Note: the PDK is modified. The flow below ran on IHP SG13G2 with a modified .lib file, in which the cells' delays, pin capacitances and power were randomly rescaled. The results are therefore not those of the original IHP SG13G2. The other PDK files (.lef, .gds, wire RC) are unchanged.

### config.mk
export PLATFORM = ihp-sg13g2
export DESIGN_NAME = reg_seq_controller
export DESIGN_NICKNAME = d
export VERILOG_FILES = /design/src/rtl/reg_seq_pkg.sv /design/src/rtl/reg_seq_alu.sv /design/src/rtl/reg_seq_controller.sv
export SDC_FILE = /design/constraint.sdc
export NUM_CORES = 1
export LEC_CHECK = 0
export ABC_AREA = 1
export BUFFER_PORTS_ARGS = -buffer_cell sg13g2_buf_4
export CAP_MARGIN = 20
export CORE_MARGIN = 20
export CORE_UTILIZATION = 35
export CTS_CLUSTER_SIZE = 5
export DETAILED_ROUTE_END_ITERATION = 7
export GPL_TIMING_DRIVEN = 0
export LIB_FILES = /design/modified/sg13g2_stdcell_typ_1p20V_25C.lib
export PLACE_DENSITY = 0.63
export SYNTH_ARGS = -nofsm -noshare
export SYNTH_HDL_FRONTEND = slang
export SYNTH_HIERARCHICAL = 1
export SYNTH_SLANG_ARGS = --single-unit
### constraint.sdc
create_clock -name clk -period 4.4 [get_ports clk]
set_input_delay 0.44 -clock clk [delete_from_list [all_inputs] [get_ports clk]]
set_output_delay 0.44 -clock clk [all_outputs]
set_load 0.02 [all_outputs]
### src/rtl/reg_seq_pkg.sv
// reg_seq_pkg: opcodes, FSM states, instruction fields and ALU ops
// shared by the register-file sequencer and its ALU.
package reg_seq_pkg;

    localparam int OPC_HI = 15;
    localparam int OPC_LO = 12;
    localparam int RD_HI  = 11;
    localparam int RD_LO  = 9;
    localparam int RS1_HI = 8;
    localparam int RS1_LO = 6;
    localparam int RS2_HI = 5;
    localparam int RS2_LO = 3;

    localparam logic [3:0] OP_NOP   = 4'h0;
    localparam logic [3:0] OP_LOAD  = 4'h1;
    localparam logic [3:0] OP_STORE = 4'h2;
    localparam logic [3:0] OP_ADD   = 4'h3;
    localparam logic [3:0] OP_SUB   = 4'h4;
    localparam logic [3:0] OP_AND   = 4'h5;
    localparam logic [3:0] OP_OR    = 4'h6;
    localparam logic [3:0] OP_JMP   = 4'h7;
    localparam logic [3:0] OP_HALT  = 4'hF;

    typedef enum logic [2:0] {
        S_FETCH,
        S_DECODE,
        S_EXEC,
        S_MEM,
        S_WB,
        S_HALT
    } state_e;

    typedef enum logic [1:0] {
        ALU_ADD,
        ALU_SUB,
        ALU_AND,
        ALU_OR
    } alu_op_e;

    function automatic alu_op_e alu_op_of(input logic [3:0] opc);
        alu_op_e op;
        op = ALU_ADD;
        case (opc)
            OP_SUB:  op = ALU_SUB;
            OP_AND:  op = ALU_AND;
            OP_OR:   op = ALU_OR;
            default: op = ALU_ADD;
        endcase
        return op;
    endfunction

endpackage

### src/rtl/reg_seq_alu.sv
// reg_seq_alu: combinational ADD/SUB/AND/OR, modulo 2^DATA_W, no flags.
module reg_seq_alu
    import reg_seq_pkg::*;
#(
    parameter int DATA_W = 16
) (
    input  alu_op_e           op_i,
    input  logic [DATA_W-1:0] a_i,
    input  logic [DATA_W-1:0] b_i,
    output logic [DATA_W-1:0] y_o
);

    always_comb begin
        y_o = '0;
        unique case (op_i)
            ALU_ADD: y_o = a_i + b_i;
            ALU_SUB: y_o = a_i - b_i;
            ALU_AND: y_o = a_i & b_i;
            ALU_OR:  y_o = a_i | b_i;
            default: y_o = '0;
        endcase
    end

endmodule

### src/rtl/reg_seq_controller.sv
// reg_seq_controller: multi-cycle fetch/decode/exec/mem/wb sequencer.
// Define REG_SEQ_PERF_CNT_EN to enable the retired-instruction counter.
module reg_seq_controller
    import reg_seq_pkg::*;
#(
    parameter int PC_W   = 8,
    parameter int DATA_W = 16
) (
    input  logic              clk,
    input  logic              rst_n,
    output logic              instr_req,
    output logic [PC_W-1:0]   instr_addr,
    input  logic              instr_ready,
    input  logic [15:0]       instr_data,
    output logic              ram_req,
    output logic              ram_we,
    output logic [DATA_W-1:0] ram_addr,
    output logic [DATA_W-1:0] ram_wdata,
    input  logic              ram_ready,
    input  logic [DATA_W-1:0] ram_rdata,
    output logic [2:0]        rf_read_addr1,
    output logic [2:0]        rf_read_addr2,
    input  logic [DATA_W-1:0] rf_read_data1,
    input  logic [DATA_W-1:0] rf_read_data2,
    output logic [2:0]        rf_write_addr,
    output logic              rf_write_enable,
    output logic [DATA_W-1:0] rf_write_data,
    output logic              halted,
    output logic              illegal_op,
    output logic [15:0]       retired_count
);

    state_e            state_q, state_d;
    logic [PC_W-1:0]   pc_q, pc_d;
    logic [15:0]       instr_q, instr_d;
    logic [DATA_W-1:0] op1_q, op1_d;
    logic [DATA_W-1:0] op2_q, op2_d;
    logic [DATA_W-1:0] res_q, res_d;
    logic              ill_q, ill_d;

    logic              retire;
    logic              instr_req_c;
    logic              ram_req_c;
    logic              rf_we_c;
    logic [DATA_W-1:0] alu_y;

    logic [3:0] opc;
    logic [2:0] rd;
    logic [2:0] rs1;
    logic [2:0] rs2;
    logic       is_alu;
    logic       is_mem;
    logic       is_store;
    logic       is_legal;

    assign opc      = instr_q[OPC_HI:OPC_LO];
    assign rd       = instr_q[RD_HI:RD_LO];
    assign rs1      = instr_q[RS1_HI:RS1_LO];
    assign rs2      = instr_q[RS2_HI:RS2_LO];
    assign is_alu   = opc inside {OP_ADD, OP_SUB, OP_AND, OP_OR};
    assign is_store = (opc == OP_STORE);
    assign is_mem   = (opc == OP_LOAD) || is_store;
    assign is_legal = is_alu || is_mem ||
                      (opc inside {OP_NOP, OP_JMP, OP_HALT});

    reg_seq_alu #(
        .DATA_W(DATA_W)
    ) u_alu (
        .op_i(alu_op_of(opc)),
        .a_i (op1_q),
        .b_i (op2_q),
        .y_o (alu_y)
    );

    always_comb begin
        state_d       = state_q;
        pc_d          = pc_q;
        instr_d       = instr_q;
        op1_d         = op1_q;
        op2_d         = op2_q;
        res_d         = res_q;
        ill_d         = ill_q;
        retire        = 1'b0;
        instr_req_c   = 1'b0;
        ram_req_c     = 1'b0;
        ram_we        = 1'b0;
        ram_addr      = '0;
        ram_wdata     = '0;
        rf_read_addr1 = '0;
        rf_read_addr2 = '0;
        rf_we_c       = 1'b0;
        rf_write_addr = '0;
        rf_write_data = '0;
        unique case (state_q)
            S_FETCH: begin
                instr_req_c = 1'b1;
                if (instr_ready) begin
                    instr_d = instr_data;
                    pc_d    = pc_q + 1'b1;
                    state_d = S_DECODE;
                end
            end
            S_DECODE: begin
                rf_read_addr1 = rs1;
                rf_read_addr2 = is_store ? rd : rs2;
                op1_d         = rf_read_data1;
                op2_d         = rf_read_data2;
                state_d       = S_EXEC;
            end
            S_EXEC: begin
                unique case (1'b1)
                    is_alu: begin
                        res_d   = alu_y;
                        state_d = S_WB;
                    end
                    is_mem: state_d = S_MEM;
                    (opc == OP_JMP): begin
                        pc_d    = instr_q[PC_W-1:0];
                        retire  = 1'b1;
                        state_d = S_FETCH;
                    end
                    (opc == OP_HALT): begin
                        retire  = 1'b1;
                        state_d = S_HALT;
                    end
                    default: begin
                        ill_d   = ill_q | ~is_legal;
                        retire  = 1'b1;
                        state_d = S_FETCH;
                    end
                endcase
            end
            S_MEM: begin
                ram_req_c = 1'b1;
                ram_addr  = op1_q;
                ram_we    = is_store;
                ram_wdata = is_store ? op2_q : '0;
                if (ram_ready) begin
                    if (is_store) begin
                        retire  = 1'b1;
                        state_d = S_FETCH;
                    end else begin
                        res_d   = ram_rdata;
                        state_d = S_WB;
                    end
                end
            end
            S_WB: begin
                rf_we_c       = 1'b1;
                rf_write_addr = rd;
                rf_write_data = res_q;
                retire        = 1'b1;
                state_d       = S_FETCH;
            end
            S_HALT:  state_d = S_HALT;
            default: state_d = S_FETCH;
        endcase
    end

    // Strobes are gated by rst_n so they drop the instant reset asserts.
    assign instr_req       = instr_req_c & rst_n;
    assign ram_req         = ram_req_c & rst_n;
    assign rf_write_enable = rf_we_c & rst_n;
    assign instr_addr      = pc_q;
    assign halted          = (state_q == S_HALT);
    assign illegal_op      = ill_q;

    always_ff @(posedge clk or negedge rst_n) begin
        if (!rst_n) begin
            state_q <= S_FETCH;
            pc_q    <= '0;
            instr_q <= '0;
            op1_q   <= '0;
            op2_q   <= '0;
            res_q   <= '0;
            ill_q   <= 1'b0;
        end else begin
            state_q <= state_d;
            pc_q    <= pc_d;
            instr_q <= instr_d;
            op1_q   <= op1_d;
            op2_q   <= op2_d;
            res_q   <= res_d;
            ill_q   <= ill_d;
        end
    end

`ifdef REG_SEQ_PERF_CNT_EN
    logic [15:0] cnt_q, cnt_d;

    assign cnt_d = retire ? cnt_q + 16'd1 : cnt_q;

    always_ff @(posedge clk or negedge rst_n) begin
        if (!rst_n) begin
            cnt_q <= '0;
        end else begin
            cnt_q <= cnt_d;
        end
    end

    assign retired_count = cnt_q;
`else
    logic unused_retire;

    assign unused_retire = retire;
    assign retired_count = '0;
`endif

endmodule

### ihp-sg13g2_excerpts/config.mk
# Excerpt of ihp-sg13g2/config.mk
# A value set with ?= is a default, which the design's own settings replace.
export DONT_USE_CELLS += \
sg13g2_lgcp_1 \
sg13g2_sighold \
sg13g2_slgcp_1 \
sg13g2_dfrbp_2
export CORE_MARGIN ?= 17.5
export PLACE_DENSITY ?= 0.65
export MIN_ROUTING_LAYER    ?= Metal2
export MAX_ROUTING_LAYER    ?= Metal5
### ihp-sg13g2_excerpts/tech.lef
# Excerpt of ihp-sg13g2/lef/sg13g2_tech.lef
LAYER Metal2
  TYPE ROUTING ;
  DIRECTION VERTICAL ;
  PITCH 0.48 ;
  WIDTH 0.20 ;
END Metal2
LAYER Metal3
  TYPE ROUTING ;
  DIRECTION HORIZONTAL ;
  PITCH 0.42 ;
  WIDTH 0.20 ;
END Metal3
LAYER Metal4
  TYPE ROUTING ;
  DIRECTION VERTICAL ;
  PITCH 0.48 ;
  WIDTH 0.20 ;
END Metal4
LAYER Metal5
  TYPE ROUTING ;
  DIRECTION HORIZONTAL ;
  PITCH 0.42 ;
  WIDTH 0.20 ;
END Metal5
# Excerpt of ihp-sg13g2/lef/sg13g2_stdcell.lef
SITE CoreSite
  CLASS CORE ;
  SIZE 0.48 BY 3.78 ;
END CoreSite
### ihp-sg13g2_excerpts/setRC.tcl
# Excerpt of ihp-sg13g2/setRC.tcl
# Resistance in kohm and capacitance in pF, per um of wire. Final timing uses extracted values instead.
set_layer_rc -layer Metal2 -resistance 2.53519E-03 -capacitance 1.69121E-04
set_layer_rc -layer Metal3 -resistance 1.54329E-03 -capacitance 1.82832E-04
set_layer_rc -layer Metal4 -resistance 6.31424E-04 -capacitance 1.66454E-04
set_layer_rc -layer Metal5 -resistance 6.84051E-04 -capacitance 8.57431E-05
set_wire_rc -signal -resistance 2.07259E-03 -capacitance 1.73072E-04
set_wire_rc -clock -resistance 2.48603E-03 -capacitance 1.44812E-04
### ihp-sg13g2_excerpts/modified/cells.lib
/* modified .lib (not the original values) */
/* An excerpt, not the whole library; the values are the modified ones that the flow read. Cells:
   for some kinds of gate, the type with the most instances after synthesis of run 1. It also covers
   part of the worst setup path after synthesis of run 1. Some of that path's arcs have their delay
   table, with only the index points near the path's slews and loads. Where several tables fit an
   arc's edges, the slowest sets its delay; tables that set no delay on this path are left out.
   Further tables are examples, with their first few index points only. Everything else is left out.
   */
/* /design/modified/sg13g2_stdcell_typ_1p20V_25C.lib (modified) */
library (sg13g2_stdcell_typ_1p20V_25C) {
  delay_model : table_lookup;
  capacitive_load_unit (1,pf);
  leakage_power_unit : "1pW";
  time_unit : "1ns";
  voltage_unit : "1V";
  input_threshold_pct_fall : 50;
  input_threshold_pct_rise : 50;
  nom_voltage : 1.2;
  output_threshold_pct_fall : 50;
  output_threshold_pct_rise : 50;
  slew_lower_threshold_pct_fall : 20;
  slew_lower_threshold_pct_rise : 20;
  slew_upper_threshold_pct_fall : 80;
  slew_upper_threshold_pct_rise : 80;
  power_lut_template (POWER_7x7ds1) {
    variable_1 : input_transition_time;
    variable_2 : total_output_net_capacitance;
  }
  lu_table_template (TIMING_DELAY_7x7ds1) {
    variable_1 : input_net_transition;
    variable_2 : total_output_net_capacitance;
  }
  power_lut_template (passive_POWER_7x1ds1) {
    variable_1 : input_transition_time;
  }
  cell (sg13g2_a21oi_1) {
    area : 9.072;
    cell_leakage_power : 161.413;
    pin (Y) {
      direction : "output";
      function : "!((A1*A2)+B1)";
      timing () {
        related_pin : "A1";
        timing_sense : negative_unate;
        timing_type : combinational;
        cell_rise (TIMING_DELAY_7x7ds1) {
          index_1 ("0.0186, 0.0966");
          index_2 ("0.001, 0.0234");
          values ( \
            "0.064267, 0.244823", \
            "0.0995275, 0.289292" \
          );
        }
      }
    }
    pin (A1) {
      direction : "input";
      capacitance : 0.00355643;
      rise_capacitance : 0.00352339;
      fall_capacitance : 0.00358947;
    }
    pin (A2) {
      direction : "input";
      capacitance : 0.0035984;
      rise_capacitance : 0.00365307;
      fall_capacitance : 0.00354373;
    }
    pin (B1) {
      direction : "input";
      capacitance : 0.00339638;
      rise_capacitance : 0.00347958;
      fall_capacitance : 0.00331319;
    }
  }
  cell (sg13g2_buf_1) {
    area : 7.2576;
    cell_leakage_power : 173.198;
    pin (X) {
      direction : "output";
      function : "A";
    }
    pin (A) {
      direction : "input";
      capacitance : 0.00226339;
      rise_capacitance : 0.00229273;
      fall_capacitance : 0.00223405;
    }
  }
  cell (sg13g2_buf_8) {
    area : 23.5872;
    pin (X) {
      direction : "output";
      function : "A";
      timing () {
        related_pin : "A";
        timing_sense : positive_unate;
        timing_type : combinational;
        cell_rise (TIMING_DELAY_7x7ds1) {
          index_1 ("0.0186, 0.0966");
          index_2 ("0.001, 0.1872, 0.312");
          values ( \
            "0.0597813, 0.137721, 0.184658", \
            "0.100236, 0.179434, 0.226212" \
          );
        }
      }
    }
    pin (A) {
      direction : "input";
      capacitance : 0.00856578;
      rise_capacitance : 0.00870885;
      fall_capacitance : 0.00842272;
    }
  }
  cell (sg13g2_dfrbpq_1) {
    area : 48.9888;
    cell_leakage_power : 469.675;
    pin (Q) {
      direction : "output";
      function : "IQ";
      timing () {
        related_pin : "CLK";
        timing_sense : non_unate;
        timing_type : rising_edge;
        cell_rise (TIMING_DELAY_7x7ds1) {
          index_1 ("0.0186, 0.0966");
          index_2 ("0.001, 0.0234");
          values ( \
            "0.223526, 0.316825", \
            "0.277253, 0.371374" \
          );
        }
      }
    }
    pin (CLK) {
      direction : "input";
      capacitance : 0.00243732;
      rise_capacitance : 0.00261303;
      fall_capacitance : 0.00223232;
      internal_power () {
        rise_power (passive_POWER_7x1ds1) {
          index_1 ("0.0186, 0.0966");
          values ( \
            "0.00773276, 0.00746235" \
          );
        }
      }
    }
    pin (D) {
      direction : "input";
      capacitance : 0.00124927;
      rise_capacitance : 0.00124039;
      fall_capacitance : 0.00125815;
    }
    pin (RESET_B) {
      direction : "input";
      capacitance : 0.00447626;
      rise_capacitance : 0.004485;
      fall_capacitance : 0.00446897;
    }
    ff (IQ,IQN) {
      clear : "RESET_B'";
      clocked_on : "CLK";
      next_state : "D";
    }
  }
  cell (sg13g2_inv_1) {
    area : 5.4432;
    cell_leakage_power : 105.215;
    pin (Y) {
      direction : "output";
      function : "!(A)";
      timing () {
        related_pin : "A";
        timing_sense : negative_unate;
        timing_type : combinational;
        cell_rise (TIMING_DELAY_7x7ds1) {
          index_1 ("0.0186, 0.0966, 0.174");
          index_2 ("0.001, 0.0234, 0.039");
          values ( \
            "0.020976, 0.0865948, 0.1307", \
            "0.0406301, 0.129927, 0.175789", \
            "0.0504485, 0.164251, 0.215462" \
          );
        }
      }
    }
    pin (A) {
      direction : "input";
      capacitance : 0.00246601;
      rise_capacitance : 0.00251051;
      fall_capacitance : 0.00242151;
    }
  }
  cell (sg13g2_mux2_1) {
    area : 18.144;
    cell_leakage_power : 396.606;
    pin (X) {
      direction : "output";
      function : "(!S*A0)+(S*A1)";
      timing () {
        related_pin : "A0";
        timing_sense : positive_unate;
        timing_type : combinational;
        cell_rise (TIMING_DELAY_7x7ds1) {
          index_1 ("0.0186, 0.0966");
          index_2 ("0.001, 0.0234, 0.039");
          values ( \
            "0.0692086, 0.131073, 0.169959", \
            "0.100319, 0.162475, 0.201445" \
          );
        }
      }
      internal_power () {
        related_pin : "S";
        rise_power (POWER_7x7ds1) {
          index_1 ("0.0186, 0.0966");
          index_2 ("0.001, 0.0234");
          values ( \
            "0.00744295, 0.00775504", \
            "0.00736805, 0.00766432" \
          );
        }
      }
    }
    pin (A0) {
      direction : "input";
      capacitance : 0.00261372;
      rise_capacitance : 0.00265363;
      fall_capacitance : 0.0025738;
    }
    pin (A1) {
      direction : "input";
      capacitance : 0.00271153;
      rise_capacitance : 0.00275129;
      fall_capacitance : 0.00267178;
    }
    pin (S) {
      direction : "input";
      capacitance : 0.00474729;
      rise_capacitance : 0.00479079;
      fall_capacitance : 0.00470379;
    }
  }
  cell (sg13g2_nand2_1) {
    area : 7.2576;
    cell_leakage_power : 80.4331;
    pin (Y) {
      direction : "output";
      function : "!(A*B)";
      timing () {
        related_pin : "B";
        timing_sense : negative_unate;
        timing_type : combinational;
        cell_fall (TIMING_DELAY_7x7ds1) {
          index_1 ("0.0186, 0.0966, 0.174");
          index_2 ("0.001, 0.0234");
          values ( \
            "0.0382164, 0.139711", \
            "0.0650669, 0.179915", \
            "0.0806286, 0.214031" \
          );
        }
      }
      internal_power () {
        related_pin : "B";
        rise_power (POWER_7x7ds1) {
          index_1 ("0.0186, 0.0966");
          index_2 ("0.001, 0.0234, 0.039");
          values ( \
            "0.00159206, 0.00171248, 0.00169234", \
            "0.00146756, 0.00160138, 0.00160562" \
          );
        }
      }
    }
    pin (A) {
      direction : "input";
      capacitance : 0.00274163;
      rise_capacitance : 0.00278126;
      fall_capacitance : 0.00270201;
    }
    pin (B) {
      direction : "input";
      capacitance : 0.00282921;
      rise_capacitance : 0.00294123;
      fall_capacitance : 0.00271719;
    }
  }
  cell (sg13g2_nor2b_1) {
    area : 9.072;
    cell_leakage_power : 117.232;
    pin (Y) {
      direction : "output";
      function : "!(A+!B_N)";
      timing () {
        related_pin : "A";
        timing_sense : negative_unate;
        timing_type : combinational;
        cell_rise (TIMING_DELAY_7x7ds1) {
          index_1 ("0.0186, 0.0966, 0.174");
          index_2 ("0.001, 0.0234");
          values ( \
            "0.0381478, 0.181535", \
            "0.0629144, 0.219629", \
            "0.0762656, 0.255746" \
          );
        }
      }
    }
    pin (A) {
      direction : "input";
      capacitance : 0.00380052;
      rise_capacitance : 0.00389659;
      fall_capacitance : 0.00370445;
    }
    pin (B_N) {
      direction : "input";
      capacitance : 0.00294571;
      rise_capacitance : 0.00298497;
      fall_capacitance : 0.00290646;
    }
  }
  cell (sg13g2_o21ai_1) {
    area : 9.072;
    cell_leakage_power : 172.23;
    pin (Y) {
      direction : "output";
      function : "!((A1+A2)*B1)";
      timing () {
        related_pin : "A2";
        timing_sense : negative_unate;
        timing_type : combinational;
        cell_rise (TIMING_DELAY_7x7ds1) {
          index_1 ("0.0186, 0.0966, 0.174");
          index_2 ("0.001, 0.0234");
          values ( \
            "0.0538051, 0.199055", \
            "0.0808656, 0.231833", \
            "0.0998586, 0.263851" \
          );
        }
      }
    }
    pin (A1) {
      direction : "input";
      capacitance : 0.00394471;
      rise_capacitance : 0.00405309;
      fall_capacitance : 0.00383634;
    }
    pin (A2) {
      direction : "input";
      capacitance : 0.0039085;
      rise_capacitance : 0.00412722;
      fall_capacitance : 0.00368978;
    }
    pin (B1) {
      direction : "input";
      capacitance : 0.00375527;
      rise_capacitance : 0.00386056;
      fall_capacitance : 0.00364998;
    }
  }
  cell (sg13g2_or2_1) {
    area : 9.072;
    cell_leakage_power : 140.172;
    pin (X) {
      direction : "output";
      function : "(A+B)";
      timing () {
        related_pin : "A";
        timing_sense : positive_unate;
        timing_type : combinational;
        cell_rise (TIMING_DELAY_7x7ds1) {
          index_1 ("0.0186, 0.0966");
          index_2 ("0.001, 0.0234, 0.039");
          values ( \
            "0.052421, 0.113777, 0.15417", \
            "0.0869833, 0.148826, 0.189268" \
          );
        }
      }
    }
    pin (A) {
      direction : "input";
      capacitance : 0.00214781;
      rise_capacitance : 0.00213959;
      fall_capacitance : 0.00215603;
    }
    pin (B) {
      direction : "input";
      capacitance : 0.00199849;
      rise_capacitance : 0.0020436;
      fall_capacitance : 0.00195338;
    }
  }
  cell (sg13g2_tielo) {
    area : 7.2576;
    cell_leakage_power : 51.4847;
    pin (L_LO) {
      direction : "output";
      function : "0";
    }
  }
  cell (sg13g2_xnor2_1) {
    area : 14.5152;
    cell_leakage_power : 307.732;
    pin (Y) {
      direction : "output";
      function : "!(A^B)";
    }
    pin (A) {
      direction : "input";
      capacitance : 0.00567801;
      rise_capacitance : 0.00571153;
      fall_capacitance : 0.00564449;
    }
    pin (B) {
      direction : "input";
      capacitance : 0.00513919;
      rise_capacitance : 0.00516071;
      fall_capacitance : 0.00511768;
    }
  }
  cell (sg13g2_xor2_1) {
    area : 14.5152;
    pin (X) {
      direction : "output";
      function : "(A^B)";
      timing () {
        related_pin : "A";
        timing_sense : positive_unate;
        timing_type : combinational;
        when : "!B";
        cell_rise (TIMING_DELAY_7x7ds1) {
          index_1 ("0.0966, 0.174, 0.3294");
          index_2 ("0.001, 0.0234, 0.039");
          values ( \
            "0.139139, 0.309541, 0.425605", \
            "0.171023, 0.340617, 0.456453", \
            "0.218028, 0.386689, 0.502227" \
          );
        }
      }
    }
    pin (A) {
      direction : "input";
      capacitance : 0.00580272;
      rise_capacitance : 0.00587179;
      fall_capacitance : 0.00573365;
    }
    pin (B) {
      direction : "input";
      capacitance : 0.00518697;
      rise_capacitance : 0.00526894;
      fall_capacitance : 0.00510499;
    }
  }
}
The following results are with the modified .lib, not the original.
* Use of the excerpt's cells after synthesis of run 1
** Instances and area
- nand2_1 :: count 118, area 856.4 um^2
- inv_1 :: count 86, area 468.1 um^2
- dfrbpq_1 :: count 76, area 3723.1 um^2
- o21ai_1 :: count 73, area 662.3 um^2
- mux2_1 :: count 42, area 762.0 um^2
- nor2b_1 :: count 40, area 362.9 um^2
- buf_1 :: count 33, area 239.5 um^2
- a21oi_1 :: count 16, area 145.2 um^2
- xnor2_1 :: count 10, area 145.2 um^2
- or2_1 :: count 10, area 90.7 um^2
- xor2_1 :: count 8, area 116.1 um^2
- buf_8 :: count 6, area 141.5 um^2
- tielo :: count 1, area 7.3 um^2
- types not in the excerpt (17) :: count 163, area 1666.9 um^2
- all cells :: count 682, area 9387.2 um^2

* Worst setup path after synthesis of run 1, arc by arc
No wires, ideal clock.
** Launch
- Path kind :: register to register
- Clock arrival at the launching flip-flop :: 0.0000 ns
** Arc by arc
- dfrbpq_1 :: arc CLK->Q, transitions rise->rise, input transition 0.0000 ns, fanout 5, output load 0.0175 pF, cell delay 0.2791 ns
- xor2_1 :: arc A->X, transitions rise->rise, input transition 0.1149 ns, fanout 2, output load 0.0058 pF, cell delay 0.1828 ns
- nand2b_1 :: arc B->Y, transitions rise->fall, input transition 0.1049 ns, fanout 1, output load 0.0024 pF, cell delay 0.0758 ns
- inv_1 :: arc A->Y, transitions fall->rise, input transition 0.0418 ns, fanout 1, output load 0.0173 pF, cell delay 0.0798 ns
- buf_16 :: arc A->X, transitions rise->rise, input transition 0.0819 ns, fanout 9, output load 0.0637 pF, cell delay 0.1061 ns
- inv_16 :: arc A->Y, transitions rise->fall, input transition 0.0346 ns, fanout 8, output load 0.0308 pF, cell delay 0.0277 ns
- nand2_2 :: arc A->Y, transitions fall->rise, input transition 0.0166 ns, fanout 3, output load 0.0144 pF, cell delay 0.0428 ns
- buf_8 :: arc A->X, transitions rise->rise, input transition 0.0581 ns, fanout 10, output load 0.0401 pF, cell delay 0.0968 ns
- nand3_1 :: arc B->Y, transitions rise->fall, input transition 0.0373 ns, fanout 1, output load 0.0027 pF, cell delay 0.0764 ns
- nand2_1 :: arc B->Y, transitions fall->rise, input transition 0.0604 ns, fanout 2, output load 0.0080 pF, cell delay 0.0690 ns
- xor2_1 :: arc B->X, transitions rise->rise, input transition 0.0580 ns, fanout 2, output load 0.0069 pF, cell delay 0.1595 ns
- nand2_1 :: arc B->Y, transitions rise->fall, input transition 0.1188 ns, fanout 2, output load 0.0079 pF, cell delay 0.1067 ns
- [10 not listed]
- nand2_2 :: arc A->Y, transitions fall->rise, input transition 0.1006 ns, fanout 2, output load 0.0060 pF, cell delay 0.0538 ns
- nand3_1 :: arc A->Y, transitions rise->fall, input transition 0.0419 ns, fanout 2, output load 0.0080 pF, cell delay 0.1037 ns
- nand2_2 :: arc A->Y, transitions fall->rise, input transition 0.1023 ns, fanout 2, output load 0.0060 pF, cell delay 0.0541 ns
- nand3_1 :: arc A->Y, transitions rise->fall, input transition 0.0422 ns, fanout 2, output load 0.0080 pF, cell delay 0.1038 ns
- nand2_2 :: arc A->Y, transitions fall->rise, input transition 0.1020 ns, fanout 2, output load 0.0056 pF, cell delay 0.0531 ns
- nand2_1 :: arc A->Y, transitions rise->fall, input transition 0.0413 ns, fanout 1, output load 0.0027 pF, cell delay 0.0483 ns
- nand2_1 :: arc A->Y, transitions fall->rise, input transition 0.0354 ns, fanout 1, output load 0.0028 pF, cell delay 0.0356 ns
- nand3_1 :: arc A->Y, transitions rise->fall, input transition 0.0301 ns, fanout 1, output load 0.0027 pF, cell delay 0.0634 ns
- nand2_1 :: arc A->Y, transitions fall->rise, input transition 0.0563 ns, fanout 1, output load 0.0022 pF, cell delay 0.0400 ns
- nand2b_1 :: arc A_N->Y, transitions rise->rise, input transition 0.0312 ns, fanout 1, output load 0.0039 pF, cell delay 0.0718 ns
- o21ai_1 :: arc B1->Y, transitions rise->fall, input transition 0.0518 ns, fanout 1, output load 0.0037 pF, cell delay 0.0476 ns
- o21ai_1 :: arc A2->Y, transitions fall->rise, input transition 0.0484 ns, fanout 1, output load 0.0012 pF, cell delay 0.0657 ns
** End of the path
- Arrival :: 2.6506 ns
- Data required time :: 4.2207 ns
- Path slack :: 1.5701 ns

The following results are with the modified .lib, not the original.
==> metrics.log, run 1 <==
[metrics] number of buffer and inverter instances along the worst setup path: 9
[metrics] CTS Buf Count: 17
[metrics] post-synthesis share of cell area spent on and, or, nand and nor gates: 0.267
[metrics] required time at the endpoint of the critical path: 4550 ps
[metrics] Final Hold Viols: 0
[metrics] number of gates given a new drive strength after cts: 0
[metrics] Global Route Metal2 Usage: 0.177
[metrics] Buffers on Ports: 138
[metrics] Iteration-0 DRC Markers: 161
[metrics] cell area after technology mapping: 9390 µm²
[metrics] buffer count from post-CTS setup fixing: 0
[metrics] leakage component of the power: 909 nW
[metrics] Max Fclk: 0.253 GHz
[metrics] most crowded layer after global routing: Metal2
[metrics] number of search-and-repair iterations in the first detailed-routing pass: 4
[metrics] number of H-tree levels: 4
[metrics] Slew HR: 0.860
[metrics] type of the setup path with the least slack: flip-flop to flip-flop
[metrics] number of remaining DRC errors: 0
[metrics] post-synthesis compound-gate area fraction: 0.122
[metrics] GRT Overall Usage: 0.0759
[metrics] TritonCTS clock tree: built
[metrics] number of nets still failing antenna checks after routing: 0
[metrics] status: finished, violations left
[metrics] CP Capture Type: flip-flop
[metrics] library cells used by synthesis: 30
[metrics] Syn-to-layout area delta: 34.0%
[metrics] hold buffer count at cts: 0
[metrics] Routed Wire Length: 23300 µm
[metrics] clock-pin slew of the registers on the worst-case setup and hold paths: 30 ps
[metrics] class of the tightest hold or removal check: primary input to flip-flop
[metrics] CP dominant cell by count: nand2_2
[metrics] Placed Cells incl. Taps: 876
[metrics] worst-path cell with the longest stage delay: dfrbpq_1
[metrics] residual overflow from global routing: 0
[metrics] average cell area after synthesis: 13.8 µm²
[metrics] first-pass GRT wire length: 35500 µm
[metrics] final critical-path required period: 3950 ps
[metrics] global routing usage on Metal3: 0.131
[metrics] areal power density over the cells: 326 nW/µm²
[metrics] post-synthesis sequential element count: 76
[metrics] count of standard-cell rows: 42
[metrics] Routability Congestion: 0.554
[metrics] fraction of layout cells with a size suffix above 1: 0.232
[metrics] total vias in the final route: 4864
[metrics] peak supply drop: 12.2 mV
[metrics] largest area contributor in the netlist: dfrbpq_1
[metrics] count of placed standard cells in the final layout, fillers left out: 897
[metrics] fraction of Metal4 tracks used by global routing: 0
[metrics] Final period util: 0.897
[metrics] core area: 25900 µm²
[metrics] commonest cells in the netlist: 118 x nand2_1, 86 x inv_1, 76 x dfrbpq_1
[metrics] Top delay family on crit path: simple AND/OR/NAND/NOR gates
[metrics] area of combinational cells with multiple inputs: 4670 µm²
[metrics] Vias/cell: 5.42
[metrics] number of max-fanout violations in the final report: 1
[metrics] unrepaired setup endpoints after global routing: no
[metrics] fin. max-slew vios: 0
[metrics] YS warnings: 4
[metrics] fill count: 1570
[metrics] Fin Clk Skew: 20.1 ps
[metrics] max-capacitance violation count: 0
[metrics] number of top-level pins: 155
[metrics] share of synthesized area occupied by flip-flops and latches: 0.397
[metrics] area enclosed by the die boundary: 41500 µm²
[metrics] total area of sequential cells: 3720 µm²
[metrics] mux cell area share after synthesis: 0.0812
[metrics] worst slew pin tran: 351 ps
[metrics] category of the worst setup path launch point: flip-flop
[metrics] ant diodes: 0
[metrics] count of nets after finishing: 963
[metrics] Most used DFF post-synth: dfrbpq_1
[metrics] number of failing setup endpoints in the final timing report: 0
[metrics] cell count after synthesis: 682
[metrics] critical path fanouts, max: 8
[metrics] Die Span Y: 204 µm
[metrics] dominant combinational cell family by area after synthesis: simple AND/OR/NAND/NOR gates
[metrics] Die W: 204 µm
[metrics] failing checks: fanout limit
[metrics] most repeated cell in the gate-level netlist after synthesis: nand2_1
[metrics] vias in the first global route: 5188
[metrics] insertion delay of the later-clocked pin in the worst-skew pair: 330 ps
[metrics] delay of the slowest critical-path stage: 330 ps
[metrics] data arrival time of the critical path: 4100 ps
[metrics] xor/xnor share of the synthesized area: 0.0278
[metrics] cell types with the largest area share after synthesis: dfrbpq_1 40%, nand2_1 9.1%, mux2_1 8.1%
[metrics] initial core utilization: 0.362
[metrics] largest net degree at the start of global routing: 17
[metrics] buffer levels on the longest clock path: 2
[metrics] antenna violations before repair: 0
[metrics] summed negative setup slack over all endpoints: 0 ps
[metrics] sum of net half-perimeters after detailed placement: 19200 µm
[metrics] TritonCTS Sinks: 76
[metrics] Routed wire per std cell: 25.9 µm
[metrics] well tap count: 0
[metrics] cell at the root of the clock tree: buf_8
[metrics] top-area cell type share of the netlist area: 0.397
cells by family after synthesis:
logic type                after synthesis
other                                   1
muxes                                  42
xor gates and xnor gates               18
buffers and inverters                 134
and+or+nand+nor                       294
AOI/OAI and AO/OA                     117
DFF                                    76
layout make-up:
type | instances | share of cell area
buffer | 43 | 0.0365
clock buffer | 21 | 0.0624
multi-input combinational | 471 | 0.371
timing repair buffer | 179 | 0.183
inverter | 91 | 0.0422
sequential | 76 | 0.296
tie | 16 | 0.00923
cell usage in the layout (no fill, tap or decap), drive strengths merged, types with 12 or more instances in the layout:
master	instances
buf	243
nand2	146
inv	91
dfrbpq	76
o21ai	73
mux2	42
nor2b	40
nand3	38
nand2b	29
nor2	20
a21oi	18
tielo	16
a22oi	14
a21o	12
power by group:
| group | total [mW] | switching [mW] | internal (mW) |
|---|---|---|---|
| Sequential | 1.21 | 0.225 | 0.988 |
| Clock | 0.757 | 0.222 | 0.534 |
| Combinational | 2.13 | 1.23 | 0.894 |
| Total | 4.10 | 1.68 | 2.42 |
per-layer routing:
metal,share of wire,routed length (µm)
Metal5,0,0
Metal4,0.011,250
Metal3,0.47,10900
Metal2,0.52,12100
flip-flops by register name, indices dropped and copies added (netlist names):
| name | cells |
|---|---|
| instr_q | 16 |
| op1_q | 16 |
| op2_q | 16 |
| res_q | 16 |
| instr_addr | 8 |
| state_q | 3 |
| illegal_op | 1 |
path summary, 6_finish.rpt:
| kind | start | end | slack, ps | cells past startpoint |
|---|---|---|---|---|
| setup / recovery | instr_q[12] | res_q[15] | 450 | 33 |
| hold / removal | rf_read_data1[15] | op1_q[15] | 300 | 2 |
| setup reg to reg | instr_q[12] | res_q[15] | 450 | 33 |
| hold reg to reg | res_q[13] | res_q[13] | 380 | 2 |
| max in group asynchronous | rst_n | op1_q[7] | 2940 | 5 |
| min in group asynchronous | rst_n | res_q[6] | 730 | 3 |
metrics by stage:
step           hold WS (ps)  total power [mW]  cell area, µm²  setup WS [ps]   util
5_1_grt                 240              4.44           12600            131  0.486
3_3_place_gp            368              3.28           11500           1230  0.444
3_5_place_dp            374              3.35           11800            520  0.455
2_1_floorplan           356              2.71            9500           1570      -
6_report                303              4.10           12600            453  0.486
4_1_cts                 290              4.13           12600            473  0.486
Power figures use the tool's default switching activity.
==> run 2: changes to the inputs <==
CORE_ASPECT_RATIO = 0.5   (was default)
The following results are with the modified .lib, not the original.
==> run 2 against run 1 <==
Compared with the run above: the run still ends with fanout limit unresolved; core utilization increased by 1.0 points; clock-buffer cell count unchanged; sequential share of layout area unchanged; cell count unchanged; worst setup slack improved by 4.7 ps; largest cell class unchanged; largest power group unchanged.
==> metrics.log, run 2 (same netlist as run 1, synthesis figures left out) <==
[metrics] TritonCTS Sinks: 76
[metrics] GRT Overall Usage: 0.0785
[metrics] Die Span Y: 156 µm
[metrics] CTS Buf Count: 17
[metrics] initial core utilization: 0.370
[metrics] clock-pin slew of the registers on the worst-case setup and hold paths: 30 ps
[metrics] number of search-and-repair iterations in the first detailed-routing pass: 4
[metrics] category of the worst setup path launch point: flip-flop
[metrics] failing checks: fanout limit
[metrics] number of H-tree levels: 4
[metrics] Final period util: 0.896
[metrics] startpoint of the tightest hold check path: rf_read_data2[8]
[metrics] antenna violations before repair: 0
[metrics] number of failing setup endpoints in the final timing report: 0
[metrics] Routed Wire Length: 24800 µm
[metrics] TritonCTS clock tree: built
[metrics] post-route worst setup slack: 458 ps
[metrics] count of placed standard cells in the final layout, fillers left out: 897
[metrics] number of gates given a new drive strength after cts: 0
[metrics] first-pass GRT wire length: 37500 µm
[metrics] launching point of the worst reg2reg path: instr_q[15]
[metrics] well tap count: 0
[metrics] peak supply drop: 41.9 mV
[metrics] Vias/cell: 5.51
[metrics] Buffers on Ports: 138
[metrics] area of combinational cells with multiple inputs: 4670 µm²
[metrics] areal power density over the cells: 330 nW/µm²
[metrics] count of standard-cell rows: 29
[metrics] Routed wire per std cell: 27.7 µm
[metrics] unrepaired setup endpoints after global routing: no
[metrics] status: finished, violations left
[metrics] required time at the endpoint of the critical path: 4530 ps
[metrics] count of nets after finishing: 963
[metrics] vias in the first global route: 5238
[metrics] data arrival time of the critical path: 4070 ps
[metrics] Routability Congestion: 0.507
[metrics] class of the tightest hold or removal check: primary input to flip-flop
[metrics] Die W: 272 µm
[metrics] Fin Clk Skew: 10.5 ps
[metrics] Slew HR: 0.854
[metrics] residual overflow from global routing: 0
[metrics] ant diodes: 0
[metrics] area enclosed by the die boundary: 42300 µm²
[metrics] total vias in the final route: 4942
[metrics] summed negative setup slack over all endpoints: 0 ps
[metrics] worst-case setup slack after placement: 506 ps
[metrics] fin. max-slew vios: 0
[metrics] insertion delay of the later-clocked pin in the worst-skew pair: 320 ps
[metrics] CP Capture Type: flip-flop
[metrics] worst slew pin tran: 367 ps
[metrics] source of the critical timing path: instr_q[15]
[metrics] worst-path cell with the longest stage delay: dfrbpq_1
[metrics] number of remaining DRC errors: 0
[metrics] CP dominant cell by count: nand2_2
[metrics] type of the setup path with the least slack: flip-flop to flip-flop
[metrics] hold buffer count at cts: 0
[metrics] Max Fclk: 0.254 GHz
[metrics] utilization after layout: 0.496
[metrics] fraction of layout cells with a size suffix above 1: 0.232
[metrics] Syn-to-layout area delta: 34.0%
[metrics] buffer count from post-CTS setup fixing: 0
[metrics] Placed Cells incl. Taps: 876
[metrics] largest net degree at the start of global routing: 17
[metrics] leading cell type in the layout, fill and taps excluded: buf_4
[metrics] leakage component of the power: 879 nW
[metrics] number of max-fanout violations in the final report: 1
[metrics] number of nets still failing antenna checks after routing: 0
[metrics] commonest cells after routing, fill and taps aside: 139 x buf_4, 118 x nand2_1, 86 x inv_1
[metrics] sum of net half-perimeters after detailed placement: 20700 µm
[metrics] delay of the slowest critical-path stage: 310 ps
[metrics] critical path fanouts, max: 8
[metrics] final critical-path required period: 3940 ps
[metrics] cell at the root of the clock tree: buf_8
[metrics] buffer levels on the longest clock path: 2
[metrics] Iteration-0 DRC Markers: 217
[metrics] core area: 25400 µm²
[metrics] max-capacitance violation count: 0
[metrics] number of top-level pins: 155
[metrics] fill count: 1517
[metrics] total area of sequential cells: 3720 µm²
[metrics] Final Hold Viols: 0
-- run 2: cell counts in the layout (fill, tap and decap cells not counted) --
No cell type changed its count.
-- run 2: metal layers --
metal / track usage / routed length, µm / up-vias
Metal2: 0.203 / 14300 / 2215
Metal5: 0 / 0 / -
Metal3: 0.120 / 10100 / 86
Metal4: 0.000313 / 436 / 0
Metal1: - / - / 2641
-- run 2: worst paths after layout --
check,endpoint,slack (ps),cells after the start
setup / recovery,res_q[15],460,36
hold / removal,op2_q[8],310,2
setup reg to reg,res_q[15],460,36
hold reg to reg,res_q[7],390,2
max in group asynchronous,instr_addr[2],3220,4
min in group asynchronous,op2_q[15],540,2
-- run 2: area by class of cell --
type                    count  share of cell area
multi-input cells         471               0.371
plain buffers              43              0.0365
repair buffers            179               0.183
tie cells                  16             0.00923
clock buffers              21              0.0624
inverters                  91              0.0422
flip-flops and latches     76               0.296
-- run 2: power breakdown --
| part | internal (mW) | total [mW] | switching [mW] |
|---|---|---|---|
| clock network | 0.534 | 0.772 | 0.237 |
| logic | 0.895 | 2.17 | 1.28 |
| registers | 0.988 | 1.21 | 0.224 |
| total | 2.42 | 4.16 | 1.74 |
-- run 2: critical path: cells and delay by family, from the launching register on --
family / cells / cell delay (ps)
AOI/OAI and AO/OA: 2 / 140
xor gates and xnor gates: 1 / 170
buffers and inverters: 7 / 950
and+or+nand+nor: 26 / 2170
DFF: 1 / 310
-- run 2: through the flow --
step / hold slack (ps) / power (mW) / cell area, µm²
after global placement: 374 / 3.26 / 11500
after global routing: 268 / 4.49 / 12600
after floorplan: 356 / 2.71 / 9500
after detailed placement: 378 / 3.37 / 11800
final: 313 / 4.16 / 12600
after CTS: 287 / 4.17 / 12600
==> run 3: changes to the inputs <==
CELL_PAD_IN_SITES_DETAIL_PLACEMENT = 0   (was default)
CELL_PAD_IN_SITES_GLOBAL_PLACEMENT = 1   (was default)
PLACE_DENSITY = 0.67   (was 0.63)
The following results are with the modified .lib, not the original.
==> run 3 against run 2 <==
Compared with the run above: the run still ends with fanout limit unresolved; worst hold slack improved by 3.2 ps; combinational power about the same; non-clock buffer count decreased by 1; via count decreased by 1.1%; clock-buffer cell count unchanged; largest power group unchanged; global-route usage increased by 0.39 points; wire length increased by 4.8%; final area about the same; register-to-register slack got worse by 40 ps; clock power increased by 0.5%.
==> metrics.log, run 3 (same netlist as run 1, synthesis figures left out) <==
[metrics] category of the worst setup path launch point: flip-flop
[metrics] fraction of layout cells with a size suffix above 1: 0.232
[metrics] Buffers on Ports: 138
[metrics] Fin Clk Skew: 5.10 ps
[metrics] worst-path cell with the longest stage delay: dfrbpq_1
[metrics] Syn-to-layout area delta: 34.0%
[metrics] TritonCTS Sinks: 76
[metrics] GRT Overall Usage: 0.0824
[metrics] number of gates given a new drive strength after cts: 0
[metrics] summed negative setup slack over all endpoints: 0 ps
[metrics] delay of the slowest critical-path stage: 320 ps
[metrics] cell at the root of the clock tree: buf_8
[metrics] buffer levels on the longest clock path: 2
[metrics] TritonCTS clock tree: built
[metrics] number of search-and-repair iterations in the first detailed-routing pass: 4
[metrics] number of failing setup endpoints in the final timing report: 0
[metrics] unrepaired setup endpoints after global routing: no
[metrics] count of standard-cell rows: 29
[metrics] required time at the endpoint of the critical path: 4540 ps
[metrics] number of nets still failing antenna checks after routing: 0
[metrics] Slew HR: 0.849
[metrics] peak supply drop: 14.0 mV
[metrics] global routing usage on Metal3: 0.137
[metrics] hold buffer count at cts: 0
[metrics] critical path fanouts, max: 8
[metrics] CP dominant cell by count: nand2_2
[metrics] Routed wire per std cell: 29.0 µm
[metrics] Final period util: 0.905
[metrics] first-pass GRT wire length: 38800 µm
[metrics] buffer count from post-CTS setup fixing: 0
[metrics] initial core utilization: 0.370
[metrics] antenna violations before repair: 0
[metrics] number of remaining DRC errors: 0
[metrics] fin. max-slew vios: 0
[metrics] count of nets after finishing: 962
[metrics] final critical-path required period: 3980 ps
[metrics] total vias in the final route: 4886
[metrics] CP Capture Type: flip-flop
[metrics] core area: 25400 µm²
[metrics] count of placed standard cells in the final layout, fillers left out: 896
[metrics] fraction of Metal4 tracks used by global routing: 0
[metrics] leakage component of the power: 875 nW
[metrics] CTS Buf Count: 17
[metrics] most crowded layer after global routing: Metal2
[metrics] type of the setup path with the least slack: flip-flop to flip-flop
[metrics] Iteration-0 DRC Markers: 170
[metrics] status: finished, violations left
[metrics] leading cell type in the layout, fill and taps excluded: buf_4
[metrics] Routed Wire Length: 26000 µm
[metrics] ant diodes: 0
[metrics] number of max-fanout violations in the final report: 1
[metrics] areal power density over the cells: 332 nW/µm²
[metrics] worst slew pin tran: 378 ps
[metrics] max-capacitance violation count: 0
[metrics] Placed Cells incl. Taps: 875
[metrics] sum of net half-perimeters after detailed placement: 21500 µm
[metrics] Global Route Metal2 Usage: 0.199
[metrics] area enclosed by the die boundary: 42300 µm²
[metrics] final hold slack: 316 ps
[metrics] insertion delay of the later-clocked pin in the worst-skew pair: 320 ps
[metrics] number of H-tree levels: 4
[metrics] failing checks: fanout limit
[metrics] class of the tightest hold or removal check: primary input to flip-flop
[metrics] Die W: 272 µm
[metrics] number of top-level pins: 155
[metrics] data arrival time of the critical path: 4120 ps
[metrics] Routability Congestion: 0.504
[metrics] vias in the first global route: 5313
[metrics] Final Hold Viols: 0
[metrics] Vias/cell: 5.45
[metrics] Die Span Y: 156 µm
[metrics] commonest cells after routing, fill and taps aside: 139 x buf_4, 118 x nand2_1, 86 x inv_1
[metrics] utilization after layout: 0.496
[metrics] well tap count: 0
[metrics] residual overflow from global routing: 0
[metrics] Max Fclk: 0.251 GHz
[metrics] clock-pin slew of the registers on the worst-case setup and hold paths: 30 ps
[metrics] largest net degree at the start of global routing: 17
run 3: routing by layer:
layer	routed length, µm	vias up
Metal1	-	2645
Metal5	44	-
Metal3	11700	73
Metal4	282	5
Metal2	14000	2163
run 3: where the power goes:
part / switching [mW] / total [mW] / internal (mW)
combinational: 1.29 / 2.19 / 0.895
clock: 0.241 / 0.776 / 0.534
sequential: 0.227 / 1.22 / 0.988
run 3: critical path, delay by kind of cell (launching register included):
| kind | cells | cell delay (ps) |
|---|---|---|
| buf+inv | 6 | 890 |
| simple gates | 25 | 2070 |
| xor+xnor | 2 | 390 |
| compound gates | 2 | 140 |
| flops | 1 | 320 |
run 3: layout make-up:
| cell class | count | area, µm² |
|---|---|---|
| Timing Repair Buffer | 178 | 2290 |
| Multi-Input combinational cell | 471 | 4670 |
| Sequential cell | 76 | 3720 |
| Fill cell | 1547 | 12800 |
| Tie cell | 16 | 116 |
| Buffer | 43 | 459 |
| Clock buffer | 21 | 786 |
| Inverter | 91 | 532 |
run 3: path summary, 6_finish.rpt:
kind | slack, ps | cells past startpoint | to | from
worst max-delay path | 420 | 35 | res_q[15] | instr_q[12]
worst min-delay path | 320 | 2 | op2_q[12] | rf_read_data2[12]
worst max register to register | 420 | 35 | res_q[15] | instr_q[12]
worst min register to register | 390 | 2 | res_q[12] | res_q[12]
max in group asynchronous | 3090 | 4 | op2_q[6] | rst_n
min in group asynchronous | 570 | 2 | instr_q[9] | rst_n
run 3: stage by stage:
step | area [µm²] | power [mW] | setup WS, ps
after floorplan | 9500 | 2.71 | 1570
after global placement | 11500 | 3.31 | 1110
after detailed placement | 11800 | 3.40 | 477
after CTS | 12600 | 4.20 | 451
after global routing | 12600 | 4.52 | 39.5
final | 12600 | 4.18 | 416
